Note: the PDK is modified. The flow below ran on ASAP7 with modified .lib files, in which the cells' delays, pin capacitances and power were randomly rescaled. The results are therefore not those of the original ASAP7. The other PDK files (.lef, .gds, wire RC) are unchanged.

--- src/rtl/elevator_shaft_model_timer.sv ---
// Travel timer between adjacent floors: clear, mirror on reversal, count on
// motion cycles, saturating so it can never wrap.
module elevator_shaft_model_timer #(
    parameter int TRAVEL_CYCLES = 5
) (
    input  logic clk,
    input  logic i_rst,
    input  logic i_clear,
    input  logic i_mirror,
    input  logic i_enable,
    output logic o_step_done,
    output logic o_mirror_done
);

    localparam int W = $clog2(TRAVEL_CYCLES) + 1;
    localparam logic [W-1:0] LAST    = W'(TRAVEL_CYCLES - 1);
    localparam logic [W-1:0] CNT_MAX = '1;

    logic [W-1:0] r_count;

    always_ff @(posedge clk) begin
        if (i_rst || i_clear) begin
            r_count <= '0;
        end else if (i_mirror) begin
            r_count <= (r_count > LAST) ? '0 : LAST - r_count;
        end else if (i_enable && (r_count != CNT_MAX)) begin
            r_count <= r_count + W'(1);
        end
    end

    // The step that moves the count onto LAST is the arrival step.
    assign o_step_done   = (r_count >= LAST - W'(1));
    assign o_mirror_done = (r_count == '0);

endmodule

--- config.mk ---
export PLATFORM = asap7
export DESIGN_NAME = elevator_shaft_model_timer
export DESIGN_NICKNAME = d
export VERILOG_FILES = /design/src/rtl/elevator_shaft_model_timer.sv
export SDC_FILE = /design/constraint.sdc
export NUM_CORES = 1
export LEC_CHECK = 0
export BC_NLDM_LIB_FILES = /design/modified/asap7sc7p5t_AO_RVT_FF_nldm_211120.lib /design/modified/asap7sc7p5t_INVBUF_RVT_FF_nldm_220122.lib /design/modified/asap7sc7p5t_OA_RVT_FF_nldm_211120.lib /design/modified/asap7sc7p5t_SIMPLE_RVT_FF_nldm_211120.lib /design/modified/asap7sc7p5t_SEQ_RVT_FF_nldm_220123.lib
export BUFFER_PORTS_ARGS = -buffer_cell BUFx2_ASAP7_75t_R
export CAP_MARGIN = 20
export CELL_PAD_IN_SITES_DETAIL_PLACEMENT = 1
export CELL_PAD_IN_SITES_GLOBAL_PLACEMENT = 1
export CORE_AREA = 1 1 5.1 5.3
export CORNER = BC
export CTS_BUF_LIST = BUFx4_ASAP7_75t_R BUFx8_ASAP7_75t_R BUFx16f_ASAP7_75t_R
export DETAILED_ROUTE_END_ITERATION = 12
export DIE_AREA = 0 0 6.1 6.3
export PLACE_DENSITY_LB_ADDON = 0.1
export SLEW_MARGIN = 20
export SYNTH_ARGS = -nofsm -noshare
export SYNTH_HDL_FRONTEND = slang
export SYNTH_SLANG_ARGS = --single-unit
export TNS_END_PERCENT = 20
--- constraint.sdc ---
# times in ps, capacitances in fF
create_clock -name clk -period 170 [get_ports clk]
set_input_delay 8.5 -clock clk [delete_from_list [all_inputs] [get_ports clk]]
set_output_delay 8.5 -clock clk [all_outputs]
set_load 0.5 [all_outputs]
--- asap7_excerpts/config.mk ---
# Some lines of asap7/config.mk
# The design's config.mk overrides what is set with ?=.
export DONT_USE_CELLS          = *x1p*_ASAP7* *xp*_ASAP7*
export DONT_USE_CELLS          += SDF* ICG*
export IO_PLACER_H             ?= M4
export IO_PLACER_V             ?= M5
export MIN_ROUTING_LAYER       ?= M2
export MIN_CLK_ROUTING_LAYER   ?= M4
export MAX_ROUTING_LAYER       ?= M7
--- asap7_excerpts/tech.lef ---
# Some lines of asap7/lef/asap7_tech_1x_201209.lef
LAYER M2
  TYPE ROUTING ;
  DIRECTION HORIZONTAL ;
  WIDTH 0.018 ;
  PITCH 0.045 0.036 ;
END M2
LAYER M3
  TYPE ROUTING ;
  DIRECTION VERTICAL ;
  PITCH 0.036 ;
  WIDTH 0.018 ;
END M3
LAYER M4
  TYPE ROUTING ;
  DIRECTION HORIZONTAL ;
  PITCH 0.048 ;
  WIDTH 0.024 ;
END M4
LAYER M5
  TYPE ROUTING ;
  DIRECTION VERTICAL ;
  PITCH 0.048 ;
  WIDTH 0.024 ;
END M5
LAYER M6
  TYPE ROUTING ;
  DIRECTION HORIZONTAL ;
  PITCH 0.064 ;
  WIDTH 0.032 ;
END M6
LAYER M7
  TYPE ROUTING ;
  DIRECTION VERTICAL ;
  PITCH 0.064 ;
  WIDTH 0.032 ;
  TYPE ROUTING ;
  DIRECTION VERTICAL ;
END M7
# Some lines of asap7/lef/asap7sc7p5t_28_R_1x_220121a.lef
SITE asap7sc7p5t
  CLASS CORE ;
  SIZE 0.054 BY 0.270 ;
END asap7sc7p5t
--- asap7_excerpts/setRC.tcl ---
# Some lines of asap7/setRC.tcl
# kohm/um and fF/um, for estimates until the routed wires are extracted.
set_layer_rc -layer M2 -resistance 4.62311E-02 -capacitance 1.84542E-01
set_layer_rc -layer M3 -resistance 3.63251E-02 -capacitance 1.53955E-01
set_layer_rc -layer M4 -resistance 2.03083E-02 -capacitance 1.89434E-01
set_layer_rc -layer M5 -resistance 1.93005E-02 -capacitance 1.71593E-01
set_layer_rc -layer M6 -resistance 1.18619E-02 -capacitance 1.76146E-01
set_layer_rc -layer M7 -resistance 1.25311E-02 -capacitance 1.47030E-01
set_wire_rc -signal -resistance 3.23151E-02 -capacitance 1.73323E-01
set_wire_rc -clock -resistance 5.13971E-02 -capacitance 1.44549E-01
--- asap7_excerpts/modified/cells.lib ---
/* modified .lib (not the original values) */
/* Excerpt of the modified library that the flow read. Cells: for some kinds of gate, the type with
   the most instances after synthesis (run 1). Some cells of the worst setup path after synthesis
   (run 1) are included. Delay tables are given for some arcs of that path, cut to the rows and
   columns near its slews and loads. Further tables are examples, with their first few index points
   only. Units and nominal conditions, the same in each file, are given once. Other cells,
   attributes and tables are omitted. */
/* /design/modified/asap7sc7p5t_AO_RVT_FF_nldm_211120.lib (modified) */
library (asap7sc7p5t_AO_RVT_FF_nldm_211120) {
  delay_model : table_lookup;
  capacitive_load_unit (1,ff);
  leakage_power_unit : "1pW";
  time_unit : "1ps";
  voltage_unit : "1V";
  input_threshold_pct_fall : 50;
  input_threshold_pct_rise : 50;
  nom_voltage : 0.77;
  output_threshold_pct_fall : 50;
  output_threshold_pct_rise : 50;
  slew_lower_threshold_pct_fall : 10;
  slew_lower_threshold_pct_rise : 10;
  slew_upper_threshold_pct_fall : 90;
  slew_upper_threshold_pct_rise : 90;
  lu_table_template (delay_template_7x7_x1) {
    variable_1 : input_net_transition;
    variable_2 : total_output_net_capacitance;
  }
  power_lut_template (power_template_7x7_x1) {
    variable_1 : input_transition_time;
    variable_2 : total_output_net_capacitance;
  }
  cell (AOI211x1_ASAP7_75t_R) {
    area : 0.17496;
    leakage_power () {
      value : 41.5022;
    }
    pin (Y) {
      direction : output;
      function : "(!A1 * !B * !C) + (!A2 * !B * !C)";
      max_capacitance : 46.08;
      timing () {
        related_pin : "A1";
        timing_sense : negative_unate;
        timing_type : combinational;
        cell_rise (delay_template_7x7_x1) {
          index_1 ("5, 10");
          index_2 ("0.72, 1.44");
          values ( \
            "10.8781, 13.9918", \
            "12.0655, 15.1934" \
          );
        }
      }
      internal_power () {
        related_pin : "C";
        when : "(!A1 * !A2 * !B)";
        rise_power (power_template_7x7_x1) {
          index_1 ("5, 10, 20");
          index_2 ("0.72, 1.44");
          values ( \
            "0.326312, 0.332002", \
            "0.319033, 0.322897", \
            "0.317573, 0.319282" \
          );
        }
      }
    }
    pin (A1) {
      direction : input;
      capacitance : 0.824193;
      rise_capacitance : 0.81639;
      fall_capacitance : 0.824193;
    }
    pin (A2) {
      direction : input;
      capacitance : 0.8973;
      rise_capacitance : 0.883068;
      fall_capacitance : 0.8973;
    }
    pin (B) {
      direction : input;
      capacitance : 0.877566;
      rise_capacitance : 0.862886;
      fall_capacitance : 0.877566;
    }
    pin (C) {
      direction : input;
      capacitance : 0.953712;
      rise_capacitance : 0.953712;
      fall_capacitance : 0.952227;
    }
  }
}
/* /design/modified/asap7sc7p5t_INVBUF_RVT_FF_nldm_220122.lib (modified) */
library (asap7sc7p5t_INVBUF_RVT_FF_nldm_211120) {
  lu_table_template (delay_template_7x7_x1) {
    variable_1 : input_net_transition;
    variable_2 : total_output_net_capacitance;
  }
  power_lut_template (power_template_7x7_x1) {
    variable_1 : input_transition_time;
    variable_2 : total_output_net_capacitance;
  }
  cell (BUFx6f_ASAP7_75t_R) {
    area : 0.1458;
    leakage_power () {
      value : 161.777;
    }
    pin (Y) {
      direction : output;
      function : "A";
      max_capacitance : 184.32;
      timing () {
        related_pin : "A";
        timing_sense : positive_unate;
        timing_type : combinational;
        cell_rise (delay_template_7x7_x1) {
          index_1 ("5, 10, 20");
          index_2 ("2.88, 5.76, 11.52");
          values ( \
            "7.71392, 8.88603, 10.9129", \
            "8.80109, 9.96726, 11.9765", \
            "10.5504, 11.7301, 13.748" \
          );
        }
      }
      internal_power () {
        related_pin : "A";
        rise_power (power_template_7x7_x1) {
          index_1 ("5, 10");
          index_2 ("2.88, 5.76");
          values ( \
            "0.422658, 0.439928", \
            "0.412326, 0.428611" \
          );
        }
      }
    }
    pin (A) {
      direction : input;
      capacitance : 1.17318;
      rise_capacitance : 1.17318;
      fall_capacitance : 1.17007;
    }
  }
  cell (INVx1_ASAP7_75t_R) {
    area : 0.04374;
    leakage_power () {
      value : 16.9604;
    }
    pin (Y) {
      direction : output;
      function : "!A";
      max_capacitance : 46.08;
      timing () {
        related_pin : "A";
        timing_sense : negative_unate;
        timing_type : combinational;
        cell_rise (delay_template_7x7_x1) {
          index_1 ("5, 10, 20");
          index_2 ("0.72, 1.44, 2.88");
          values ( \
            "3.80956, 5.2581, 8.09456", \
            "4.89367, 6.49158, 9.31527", \
            "6.42789, 8.5504, 11.895" \
          );
        }
      }
    }
    pin (A) {
      direction : input;
      capacitance : 0.752088;
      rise_capacitance : 0.752046;
      fall_capacitance : 0.752088;
    }
  }
}
/* /design/modified/asap7sc7p5t_OA_RVT_FF_nldm_211120.lib (modified) */
library (asap7sc7p5t_OA_RVT_FF_nldm_211120) {
  lu_table_template (delay_template_7x7_x1) {
    variable_1 : input_net_transition;
    variable_2 : total_output_net_capacitance;
  }
  cell (OAI21x1_ASAP7_75t_R) {
    area : 0.11664;
    leakage_power () {
      value : 91.5746;
    }
    pin (Y) {
      direction : output;
      function : "(!A1 * !A2) + (!B)";
      max_capacitance : 46.08;
      timing () {
        related_pin : "A1";
        timing_sense : negative_unate;
        timing_type : combinational;
        cell_rise (delay_template_7x7_x1) {
          index_1 ("5, 10, 20");
          index_2 ("0.72, 1.44, 2.88");
          values ( \
            "5.41311, 6.77343, 9.40537", \
            "6.48196, 7.82093, 10.4609", \
            "8.26575, 9.92189, 12.7498" \
          );
        }
      }
    }
    pin (A1) {
      direction : input;
      capacitance : 1.46227;
      rise_capacitance : 1.46227;
      fall_capacitance : 1.44541;
    }
    pin (A2) {
      direction : input;
      capacitance : 1.27313;
      rise_capacitance : 1.27158;
      fall_capacitance : 1.27313;
    }
    pin (B) {
      direction : input;
      capacitance : 1.62709;
      rise_capacitance : 1.62636;
      fall_capacitance : 1.62709;
    }
  }
}
/* /design/modified/asap7sc7p5t_SIMPLE_RVT_FF_nldm_211120.lib (modified) */
library (asap7sc7p5t_SIMPLE_RVT_FF_nldm_250407) {
  lu_table_template (delay_template_7x7) {
    variable_1 : input_net_transition;
    variable_2 : total_output_net_capacitance;
  }
  cell (AND4x2_ASAP7_75t_R) {
    area : 0.11664;
    cell_leakage_power : 80.8767;
    leakage_power () {
      value : 80.8767;
    }
    pin (Y) {
      direction : output;
      function : "(A * B * C * D)";
      max_capacitance : 92.16;
      timing () {
        related_pin : "C";
        timing_sense : positive_unate;
        timing_type : combinational;
        cell_rise (delay_template_7x7) {
          index_1 ("5, 10, 20, 40, 80");
          index_2 ("1.44, 2.88, 5.76");
          values ( \
            "22.8638, 25.7428, 30.4317", \
            "23.5517, 26.4308, 31.1163", \
            "24.8268, 27.7035, 32.3858", \
            "27.0881, 30.0245, 34.7545", \
            "30.73, 33.7088, 38.4779" \
          );
        }
      }
    }
    pin (A) {
      direction : input;
      capacitance : 0.781649;
      rise_capacitance : 0.780364;
      fall_capacitance : 0.781649;
    }
    pin (B) {
      direction : input;
      capacitance : 0.730234;
      rise_capacitance : 0.730234;
      fall_capacitance : 0.717232;
    }
    pin (C) {
      direction : input;
      capacitance : 0.727527;
      rise_capacitance : 0.727527;
      fall_capacitance : 0.714104;
    }
    pin (D) {
      direction : input;
      capacitance : 0.748627;
      rise_capacitance : 0.748627;
      fall_capacitance : 0.734076;
    }
  }
  cell (NOR2x1_ASAP7_75t_R) {
    area : 0.08748;
    cell_leakage_power : 38.0745;
    leakage_power () {
      value : 38.0745;
    }
    pin (Y) {
      direction : output;
      function : "(!A * !B)";
      max_capacitance : 46.08;
      timing () {
        related_pin : "A";
        timing_sense : negative_unate;
        timing_type : combinational;
        cell_rise (delay_template_7x7) {
          index_1 ("5, 10, 20");
          index_2 ("0.72, 1.44");
          values ( \
            "5.28561, 6.75721", \
            "6.23502, 7.75359", \
            "7.45817, 9.26872" \
          );
        }
      }
    }
    pin (A) {
      direction : input;
      capacitance : 1.40538;
      rise_capacitance : 1.35805;
      fall_capacitance : 1.40538;
    }
    pin (B) {
      direction : input;
      capacitance : 1.42441;
      rise_capacitance : 1.42441;
      fall_capacitance : 1.42188;
    }
  }
  cell (OR2x2_ASAP7_75t_R) {
    area : 0.08748;
    pin (Y) {
      direction : output;
      function : "(A) + (B)";
      max_capacitance : 92.16;
      timing () {
        related_pin : "B";
        timing_sense : positive_unate;
        timing_type : combinational;
        cell_rise (delay_template_7x7) {
          index_1 ("10, 20");
          index_2 ("1.44, 2.88");
          values ( \
            "14.7421, 17.0408", \
            "17.4629, 19.759" \
          );
        }
      }
    }
    pin (A) {
      direction : input;
      capacitance : 0.775061;
      rise_capacitance : 0.75804;
      fall_capacitance : 0.775061;
    }
    pin (B) {
      direction : input;
      capacitance : 0.772257;
      rise_capacitance : 0.772257;
      fall_capacitance : 0.771486;
    }
  }
  cell (OR4x1_ASAP7_75t_R) {
    area : 0.10206;
    cell_leakage_power : 37.5596;
    leakage_power () {
      value : 37.5596;
    }
    pin (Y) {
      direction : output;
      function : "(A) + (B) + (C) + (D)";
      max_capacitance : 46.08;
    }
    pin (A) {
      direction : input;
      capacitance : 0.886856;
      rise_capacitance : 0.886856;
      fall_capacitance : 0.884763;
    }
    pin (B) {
      direction : input;
      capacitance : 0.828421;
      rise_capacitance : 0.812894;
      fall_capacitance : 0.828421;
    }
    pin (C) {
      direction : input;
      capacitance : 0.826651;
      rise_capacitance : 0.809549;
      fall_capacitance : 0.826651;
    }
    pin (D) {
      direction : input;
      capacitance : 0.851098;
      rise_capacitance : 0.832505;
      fall_capacitance : 0.851098;
    }
  }
}
/* /design/modified/asap7sc7p5t_SEQ_RVT_FF_nldm_220123.lib (modified) */
library (asap7sc7p5t_SEQ_RVT_FF_nldm_220123) {
  lu_table_template (delay_template_7x7) {
    variable_1 : input_net_transition;
    variable_2 : total_output_net_capacitance;
  }
  power_lut_template (passive_power_template_7x1) {
    variable_1 : input_transition_time;
  }
  cell (DFFHQNx1_ASAP7_75t_R) {
    area : 0.2916;
    leakage_power () {
      value : 82.8839;
    }
    pin (QN) {
      direction : output;
      function : "IQN";
      max_capacitance : 46.08;
      timing () {
        related_pin : "CLK";
        timing_sense : non_unate;
        timing_type : rising_edge;
        cell_rise (delay_template_7x7) {
          index_1 ("5, 10");
          index_2 ("2.88, 5.76");
          values ( \
            "48.9128, 59.3969", \
            "50.683, 61.1907" \
          );
        }
      }
    }
    pin (CLK) {
      direction : input;
      capacitance : 0.495909;
      rise_capacitance : 0.491577;
      fall_capacitance : 0.495909;
      internal_power () {
        when : "(!D * !QN)";
        fall_power (passive_power_template_7x1) {
          index_1 ("5, 10, 20");
          values ( \
            "0.605849, 0.600958, 0.596606" \
          );
        }
      }
    }
    pin (D) {
      direction : input;
      capacitance : 0.590282;
      rise_capacitance : 0.590282;
      fall_capacitance : 0.588293;
    }
    ff (IQN,IQNN) {
      clocked_on : "CLK";
      next_state : "!D";
    }
  }
}
Results with the modified .lib:
# Yosys cells after proc, flatten, opt, wreduce, memory -nomap -nowiden
# Index checks and enable logic that the tools add are counted.
word_totals:
  regBits: 4
  latchBits: 0
  mem_bits_rw: 0
  rom_bits: 0
  in_bits: 5
  word_cells: 13
  memories: 0
op_classes:
  add_sub_neg: 2
  mul: 0
  n_div: 0
  n_lt_le_gt_ge: 2
  eq_ne: 1
  shift: 0
  mux: 3
  bitwise_logic: 0
  reduce_logical: 4
op_table:
  columns: ["cell", "count"]
  rows:
  - ["$mux 4", 3]
  - ["$add 4x1->4 const B", 1]
  - ["$ge 4x2->1 const B", 1]
  - ["$gt 4x3->1 const B", 1]
  - ["$logic_not 4->1", 1]
  - ["$ne 4x4->1 const B", 1]
  - ["$sub 3x4->4 const A", 1]
  - ["$reduce_bool 2->1", 1]
  - ["$logic_and 1x1->1", 1]
  - ["$logic_or 1x1->1", 1]

# Longest topological paths before layout
# Gate-level depths: netlist (run 1).
logic_depth:
  ltp_word: 4
  mapped_depth: 4
  mapped_depth_nobuf: 3

# Worst setup path before layout (run 1)
# OpenSTA, ideal clock, no wires.
synth_timing:
  kind: "reg2reg"
  start: "register r_count[2]"
  end: "register r_count[2]"
  setup_ps: 17.5
  t_arrival_ps: 114.9
  required_ps: 152.5
  slack_ps: 37.6
  path_stages_with_launch: 4
  synth_period_minus_slack_ps: 132.4
  cell_sequence: "DFFHQNx1 -> AND4x2 -> OR2x2 -> AND4x2"
synth_between:
  elab_chain_cells: 3
  word_cells_on_any_way: 9
  cone_classes: "add/sub: 2; order compare: 1; eq/ne: 1; mux: 3; reduce/logical: 2"
synth_rtl:
  columns: ["item", "line", "source"]
  rows:
  - ["start: declaration", "19", "logic [W-1:0] r_count;"]
  - ["start signal: assignment", "25", "r_count <= (r_count > LAST) ? '0 : LAST - r_count;"]
  - ["start signal: assignment", "27", "r_count <= r_count + W'(1);"]
  - ["$add 4x1->4, or another cell as far along", "27", null]
  - ["$mux 4, or another cell as far along", "26", "end else if (i_enable && (r_count != CNT_MAX)) begin"]
  - ["$mux 4 or $reduce_bool 2->1 (tied branches)", null, null]
# Several ways; a longest one is shown, not always the timed one. The select of a mux whose other input is x is not followed.
# A chain may end at the register's enable or synchronous reset.

# Worst setup path after layout (run 1)
layout_timing:
  start: "register r_count[1]"
  end: "register r_count[2]"
# Same word-level chain as after synthesis.

# Cells and area after synthesis (run 1), for the excerpt's cell types
synth_cell_usage:
  columns: ["cell", "count", "area_um2"]
  rows:
  - ["INVx1", 6, 0.262]
  - ["DFFHQNx1", 4, 1.166]
  - ["NOR2x1", 3, 0.262]
  - ["AOI211x1", 2, 0.350]
  - ["BUFx6f", 2, 0.292]
  - ["AND4x2", 2, 0.233]
  - ["OAI21x1", 2, 0.233]
  - ["OR4x1", 2, 0.204]
  - ["OR2x2", 1, 0.087]
  - ["types not in the excerpt (10)", 13, 1.443]
  - ["total", 37, 4.534]

# Worst setup path after synthesis (run 1), arc by arc
# OpenSTA, ideal clock, no wires.
synth_path_start:
  kind: "reg2reg"
  launch_clk_at_ps: 0.0
synth_arcs:
  columns: ["cell", "pins", "edge_in_out", "in_slew_ps", "fanout", "load_fF", "arc_delay_ps"]
  rows:
  - ["DFFHQNx1", "CLK->QN", "rise->rise", 0.0, 6, 4.52, 53.1]
  - ["AND4x2", "C->Y", "rise->rise", 40.3, 2, 1.27, 26.8]
  - ["OR2x2", "B->Y", "rise->rise", 10.4, 1, 0.73, 13.7]
  - ["AND4x2", "C->Y", "rise->rise", 6.0, 1, 0.59, 21.3]
synth_capture:
  t_arrival_ps: 114.9
  required_ps: 152.5
  slack_ps: 37.6

Results with the modified .lib:
==> results.tsv, run 1 <==
metric	value	unit
Mapped Avg Cell Area	0.123	µm²
FMAX	7320	MHz
Post-CTS Hold Fix Bufs	0	
HPWL after DPL	71	µm
placer congestion estimate	0.477	
clock sinks	4	
Worst path slowest cell	DFFHQNx1	
# Post-CTS Setup Buffers	0	
post-synthesis sequential area ratio	25.7	%
largest registers	r_count x4	
RSZ-0062 raised after global routing	no	
Resize count post-CTS	0	
Max VDD drop	3.10	mV
dpl cells	70	
share of cells above drive strength 1	44.2	%
Worst-Skew Late Latency	22	ps
mean number of vias per cell	4.63	
antenna viol nets, final	0	
fill count	109	
most frequent CP cell	AND4x2	
Slew headroom	84.7	%
CP Class	reg2reg	
port bufs	6	
Ys Warns	1	
vias in the first global route	350	
Critical Path RT	180	ps
Biggest register	r_count	
# diodes	0	
PnR Total Power	0.0000895	W
Critical Path Source Type	flop	
first-pass GRT wire length	145	µm
number of flip-flops in the largest register	4	
Worst R2R Setup Slack	33	ps
synthesis-stage register bit count	4	
worst-case clock buffer depth	2	
final WL	88	µm
post-synthesis instance total	37	
H-tree Lvls	1	
setup TNS	0	ps
drt pass-1 iters	1	
clock skew	0.421	ps
fin cells	73	
max-slew violation count	0	
Initial Util	27.6	%
Area growth syn-to-layout	27.7	%
crit-path max FO	6	
minimum hold slack	2.45	ps
CTS Root Cell	BUFx4	
Setup crit end kind	flop	
leak pwr	2.29	nW
row count	15	
number of I/O pins	7	
Tightest Pin Transition	48.9	ps
Largest stage delay, worst path	59	ps
max_cap viols	0	
Cell Area, Placed	5.48	µm²
worst path bufs/invs	0	
clock slew seen by the registers of the worst setup and hold paths	5	ps
pin count of the biggest net entering global routing	10	
WL/cell	1.21	µm
Syn Nets	42	
Crit path max-delay family	simple AND/OR/NAND/NOR gates	
design area	5.79	µm²
outcome	completed	
chip width	6.10	µm
Hold Vio Cnt, Final	0	
Overflow after GRT	0	
layout net count	50	
Critical Path AT	147	ps
Cell Chain, Critical Path	AND4x2 > OR2x2 > AND4x2	
P per Cell Area	15500	mW/mm²
endpoints failing setup	0	
Distinct cells, synth	19	
core area	16.4	µm²
CTS buffer count	3	
DIE HEIGHT	6.30	µm
drt drc	0	
DR vias	338	
area of the die	38.4	µm²
Final Cycle Share	80.4	%
mapped cell area	4.53	µm²
Final min period	137	ps
Hold Crit Class	in2reg	
All-Layer GR Usage	3.23	%
initial drt markers	0	
TritonCTS clock tree	done	
## cells by family (layout without fill, tap and decap cells)
logic type / after synthesis / in the layout / synth area share (%)
compound gates: 9 / 9 / 29.3
simple gates: 13 / 13 / 27.3
buf+inv: 11 / 17 / 17.7
flops: 4 / 4 / 25.7
## per-stage QoR
step,util [%],setup slack [ps]
final,35.3,33.3
after global routing,35.3,27.6
after CTS,35.3,32.5
after detailed placement,33.4,29.6
after global placement,33.4,30.2
after floorplan,-,37.6
## cell usage after synthesis
| cell type | n | area share (%) |
|---|---|---|
| AO21x1 | 1 | 1.9 |
| OR2x2 | 1 | 1.9 |
| BUFx6f | 2 | 6.4 |
| AND4x2 | 2 | 5.1 |
| BUFx3 | 2 | 3.9 |
| INVx1 | 6 | 5.8 |
| AND2x2 | 1 | 1.9 |
| AOI211x1 | 2 | 7.7 |
| OA21x2 | 2 | 4.5 |
| AND3x1 | 2 | 3.9 |
| DFFHQNx1 | 4 | 26 |
| OR3x1 | 1 | 1.9 |
| OAI21x1 | 2 | 5.1 |
| AO211x2 | 1 | 5.1 |
| OA31x2 | 1 | 4.8 |
| AND4x1 | 1 | 2.3 |
| OR4x1 | 2 | 4.5 |
| NOR2x1 | 3 | 5.8 |
| BUFx2 | 1 | 1.6 |
## layer usage
metal  up-vias  GRT usage (%)  wire, µm
M7           -              0         0
M6           0              0         0
M5           0           3.59         8
M4          10           1.15         6
M3          12           5.21        38
M2         178           6.21        35
M1         138              -         -
## tightest hold or removal path, cell delays in order
cell      delay, ps
BUFx2             7
NOR2x1            9
OAI21x1           4
AOI211x1          6
## power breakdown
part / switching [W] / internal, W
clock network: 0.0000140 / 0.0000272
registers: 0.00000125 / 0.0000309
logic: 0.00000901 / 0.00000710
## placed cells by master, fill, tap and decap left out, drive strengths merged
master and count:
AND2 1, AND3 2, AND4 3, AO21 1, AO211 1, AOI211 2
BUF 11, DFFHQN 4, INV 6, NOR2 3, OA21 2, OA31 1
OAI21 2, OR2 1, OR3 1, OR4 2
## worst paths after layout
| kind | startpoint | end | cells after the start |
|---|---|---|---|
| worst max-delay path | r_count[1] | r_count[2] | 3 |
| worst min register to register | r_count[3] | r_count[3] | 3 |
| worst max register to register | r_count[1] | r_count[2] | 3 |
| worst min-delay path | i_clear | r_count[1] | 4 |
## final cells by class
type	instances	area [µm²]	share of cell area [%]
multi-input combinational	22	2.57	44.3
sequential	4	1.17	20.2
tap	30	0.875	15.1
timing repair buffer	8	0.612	10.6
inverter	6	0.262	4.53
clock buffer	3	0.306	5.29
No activity file was read; power rests on OpenSTA's default activity.
==> run 2, diff against run 1 <==
clock period = 130 ps   (was 170 ps; I/O delays follow)
Results with the modified .lib:
==> results.tsv, run 2 (synthesis gave the netlist of run 1 again) <==
metric	value	unit
Slew headroom	91.2	%
Worst-Skew Late Latency	23	ps
number of I/O pins	7	
RR Startpoint	r_count[2]	
drt pass-1 iters	3	
number of flip-flops in the largest register	4	
clock sinks	4	
CTS Root Cell	BUFx4	
Crit path max-delay family	flip-flops	
All-Layer GR Usage	4.00	%
# Post-CTS Setup Buffers	0	
antenna viol nets, final	0	
clock skew	0.736	ps
Setup crit end kind	flop	
Overflow after GRT	0	
largest registers	r_count x4	
PnR Total Power	0.000136	W
leak pwr	3.10	nW
worst setup margin	-0.531	ps
worst path bufs/invs	0	
outcome	finished with violations	
minimum hold slack	0.159	ps
chip width	6.10	µm
Hold Vio Cnt, Final	0	
pin count of the biggest net entering global routing	8	
crit-path max FO	5	
Biggest register	r_count	
# diodes	0	
CTS buffer count	3	
RSZ-0062 raised after global routing	yes	
Final min period	131	ps
placer congestion estimate	0.479	
CP Class	reg2reg	
Area growth syn-to-layout	44.7	%
Hold Crit Class	in2reg	
Cell Chain, Critical Path	OR4x1 > AOI211x1 > OA31x2	
core area	16.4	µm²
DR vias	324	
initial drt markers	2	
port bufs	6	
mean number of vias per cell	4.15	
Worst path slowest cell	DFFHQNx2	
Critical Path RT	140	ps
FMAX	7660	MHz
hold endpoint	r_count[1]	
Largest stage delay, worst path	54	ps
Max VDD drop	3.50	mV
share of cells above drive strength 1	54.2	%
dpl cells	74	
max-slew violation count	0	
worst-case clock buffer depth	2	
final WL	97	µm
FF-to-FF path depth	3	
H-tree Lvls	1	
row count	15	
first-pass GRT wire length	173	µm
drt drc	0	
Hold Startpoint	i_clear	
area of the die	38.4	µm²
Cell Area, Placed	6.02	µm²
Final Cycle Share	100	%
DIE HEIGHT	6.30	µm
Hold Crit Depth	4	
P per Cell Area	20700	mW/mm²
Initial Util	27.6	%
Post-CTS Hold Fix Bufs	0	
HPWL after DPL	79.8	µm
reg-to-reg endpoint	r_count[0]	
commonest non-fill, non-tap cells in the layout	INVx1 (6), BUFx2 (5), BUFx4 (4), BUFx3 (4)	
max_cap viols	0	
Tightest Pin Transition	28.3	ps
layout net count	54	
most common cell after layout, fill and taps aside	INVx1	
Critical Path AT	141	ps
Worst R2R Setup Slack	-0.5	ps
failing checks	negative setup slack	
vias in the first global route	392	
TritonCTS clock tree	done	
design area	6.56	µm²
clock slew seen by the registers of the worst setup and hold paths	6	ps
Critical Path Source Type	flop	
fin cells	78	
WL/cell	1.24	µm
endpoints failing setup	1	
-- run 2: worst max-delay path by stage --
stage	start	end	cells after the start
finish	r_count[2]	r_count[0]	3
global route	r_count[2]	r_count[0]	3
CTS	r_count[2]	r_count[0]	3
detailed placement	r_count[2]	r_count[0]	3
global placement	r_count[2]	r_count[0]	3
floorplan	r_count[2]	r_count[0]	3
-- run 2: through the flow --
stage	setup slack, ps	TNS [ps]	util [%]
final	-0.531	-0.531	40.0
after global routing	-4.37	-9.88	40.0
after CTS	-1.06	-1.51	39.6
after detailed placement	-5.39	-7.74	36.7
after global placement	-2.36	-2.36	36.7
after floorplan	-1.53	-1.77	-
-- run 2: tightest hold or removal path, delay by kind of cell --
family | cells | cell delay [ps]
AO/OA/AOI/OAI | 2 | 11
buffers and inverters | 1 | 7
AND/OR/NAND/NOR | 1 | 8
-- run 2: report_power, final --
part	switching (W)	internal, W
sequential	0.00000110	0.0000405
clock	0.0000215	0.0000474
combinational	0.0000136	0.0000117
-- run 2: area by class of cell --
cell class / instances / area (µm²)
Inverter: 6 / 0.262
Sequential cell: 4 / 1.18
Clock buffer: 4 / 0.408
Timing Repair Buffer: 12 / 1.15
Tap cell: 30 / 0.875
Fill cell: 118 / 9.84
Multi-Input combinational cell: 22 / 2.68
-- run 2: routing by layer --
metal	wire length, µm	global-route usage, %
M7	0	0
M6	0	0
M5	7	3.81
M4	3	1.15
M3	49	7.73
M2	36	6.95
-- run 2: what timing repair did --
| item | 4_1_cts | 5_1_grt |
|---|---|---|
| setup endpoints to repair | 3 | 4 |
| resized for setup | 1 | 2 |
| pin swaps | 2 | 0 |
==> run 3, diff against run 2 <==
GPL_TIMING_DRIVEN = 0   (was default)
SETUP_SLACK_MARGIN = 2.0   (was default)
Results with the modified .lib:
==> results.tsv, run 3 (synthesis gave the netlist of run 1 again) <==
metric	value	unit
drt drc	0	
max_cap viols	0	
share of cells above drive strength 1	54.9	%
WL M3	45	µm
outcome	completed	
Max VDD drop	3.17	mV
Overflow after GRT	0	
M4 WL post-DR	5	µm
Critical Path AT	137	ps
placer congestion estimate	0.475	
first-pass GRT wire length	165	µm
P per Cell Area	20400	mW/mm²
area of the die	38.4	µm²
Setup crit end kind	flop	
drt pass-1 iters	2	
core area	16.4	µm²
Resize count post-CTS	0	
fill count	120	
FMAX	7790	MHz
Critical Path RT	138	ps
Final min period	128	ps
Slew headroom	91.7	%
leak pwr	3.09	nW
commonest non-fill, non-tap cells in the layout	BUFx3 (6), INVx1 (6), BUFx2 (6)	
CP Class	reg2reg	
worst-case clock buffer depth	2	
Area growth syn-to-layout	47.6	%
clock sinks	4	
Hold Vio Cnt, Final	0	
TritonCTS clock tree	done	
final WL	92	µm
clock slew seen by the registers of the worst setup and hold paths	6	ps
DR vias	369	
WL/cell	1.14	µm
All-Layer GR Usage	3.61	%
antenna viol nets, final	0	
endpoints failing setup	0	
# diodes	0	
Critical Path Source Type	flop	
minimum hold slack	0.652	ps
CTS buffer count	3	
RSZ-0062 raised after global routing	yes	
pin count of the biggest net entering global routing	8	
HPWL after DPL	69.8	µm
CTS Root Cell	BUFx4	
clock skew	0.899	ps
number of I/O pins	7	
Worst-Skew Late Latency	23	ps
vias in the first global route	404	
mean number of vias per cell	4.56	
Biggest register	r_count	
initial drt markers	13	
row count	15	
chip width	6.10	µm
max-slew violation count	0	
layout net count	57	
Final Cycle Share	98.7	%
H-tree Lvls	1	
Initial Util	27.6	%
number of flip-flops in the largest register	4	
fin util	40.8	%
Hold Crit Class	in2reg	
M2 wire length	33	µm
Tightest Pin Transition	26.7	ps
DIE HEIGHT	6.30	µm
largest registers	r_count x4	
crit-path max FO	6	
port bufs	4	
run 3: final cells by class:
cell class | count | area, µm² | area share [%]
well taps | 30 | 0.875 | 13.1
multi-input cells | 22 | 2.57 | 38.3
plain buffers | 5 | 0.539 | 8.06
repair buffers | 10 | 0.860 | 12.9
clock buffers | 4 | 0.408 | 6.10
flip-flops and latches | 4 | 1.18 | 17.6
inverters | 6 | 0.262 | 3.92
run 3: critical path, cell delays in order, from the launching register on:
cell	delay, ps
DFFHQNx2	45
BUFx6f	11
OR4x1	25
AO21x1	19
AOI211x1	12
run 3: worst paths after layout:
kind	start	to	slack [ps]	cells after the start
worst max-delay path	r_count[2]	r_count[1]	2	4
worst min-delay path	i_clear	r_count[1]	0.7	4
worst max register to register	r_count[2]	r_count[1]	2	4
worst min register to register	r_count[3]	r_count[3]	52	3
run 3: routing by layer:
metal / track usage, % / part of all wire (%)
M7: 0 / 0
M4: 1.03 / 5.4
M2: 5.92 / 36
M3: 7.00 / 49
M5: 3.81 / 7.6
M6: 0 / 0
run 3: per-stage QoR:
step	setup slack [ps]	setup TNS, ps	total power (W)	instance area [µm²]	instances
after detailed placement	-7.43	-15.4	0.0000652	5.72	71
after floorplan	-1.53	-1.77	0.0000608	4.55	37
after global routing	-1.56	-1.56	0.000143	6.69	81
after global placement	-5.62	-10.1	0.0000649	5.72	71
final	1.65	0	0.000136	6.69	81
after CTS	0.155	0	0.000138	6.69	81
run 3: what timing repair did:
| action | 4_1_cts | 5_1_grt |
|---|---|---|
| pin swaps | 3 | 5 |
| hold buffers | 1 | 0 |
| setup buffers | 5 | 0 |
| hold endpoints to repair | 1 | 0 |
| setup endpoints to repair | 4 | 3 |
run 3: power by group:
group	internal (W)	total [W]	switching (W)	leakage, nW
combinational	0.0000130	0.0000273	0.0000143	2.52
sequential	0.0000406	0.0000411	0.000000498	0.384
clock	0.0000473	0.0000681	0.0000207	0.189
total	0.000101	0.000136	0.0000355	3.09
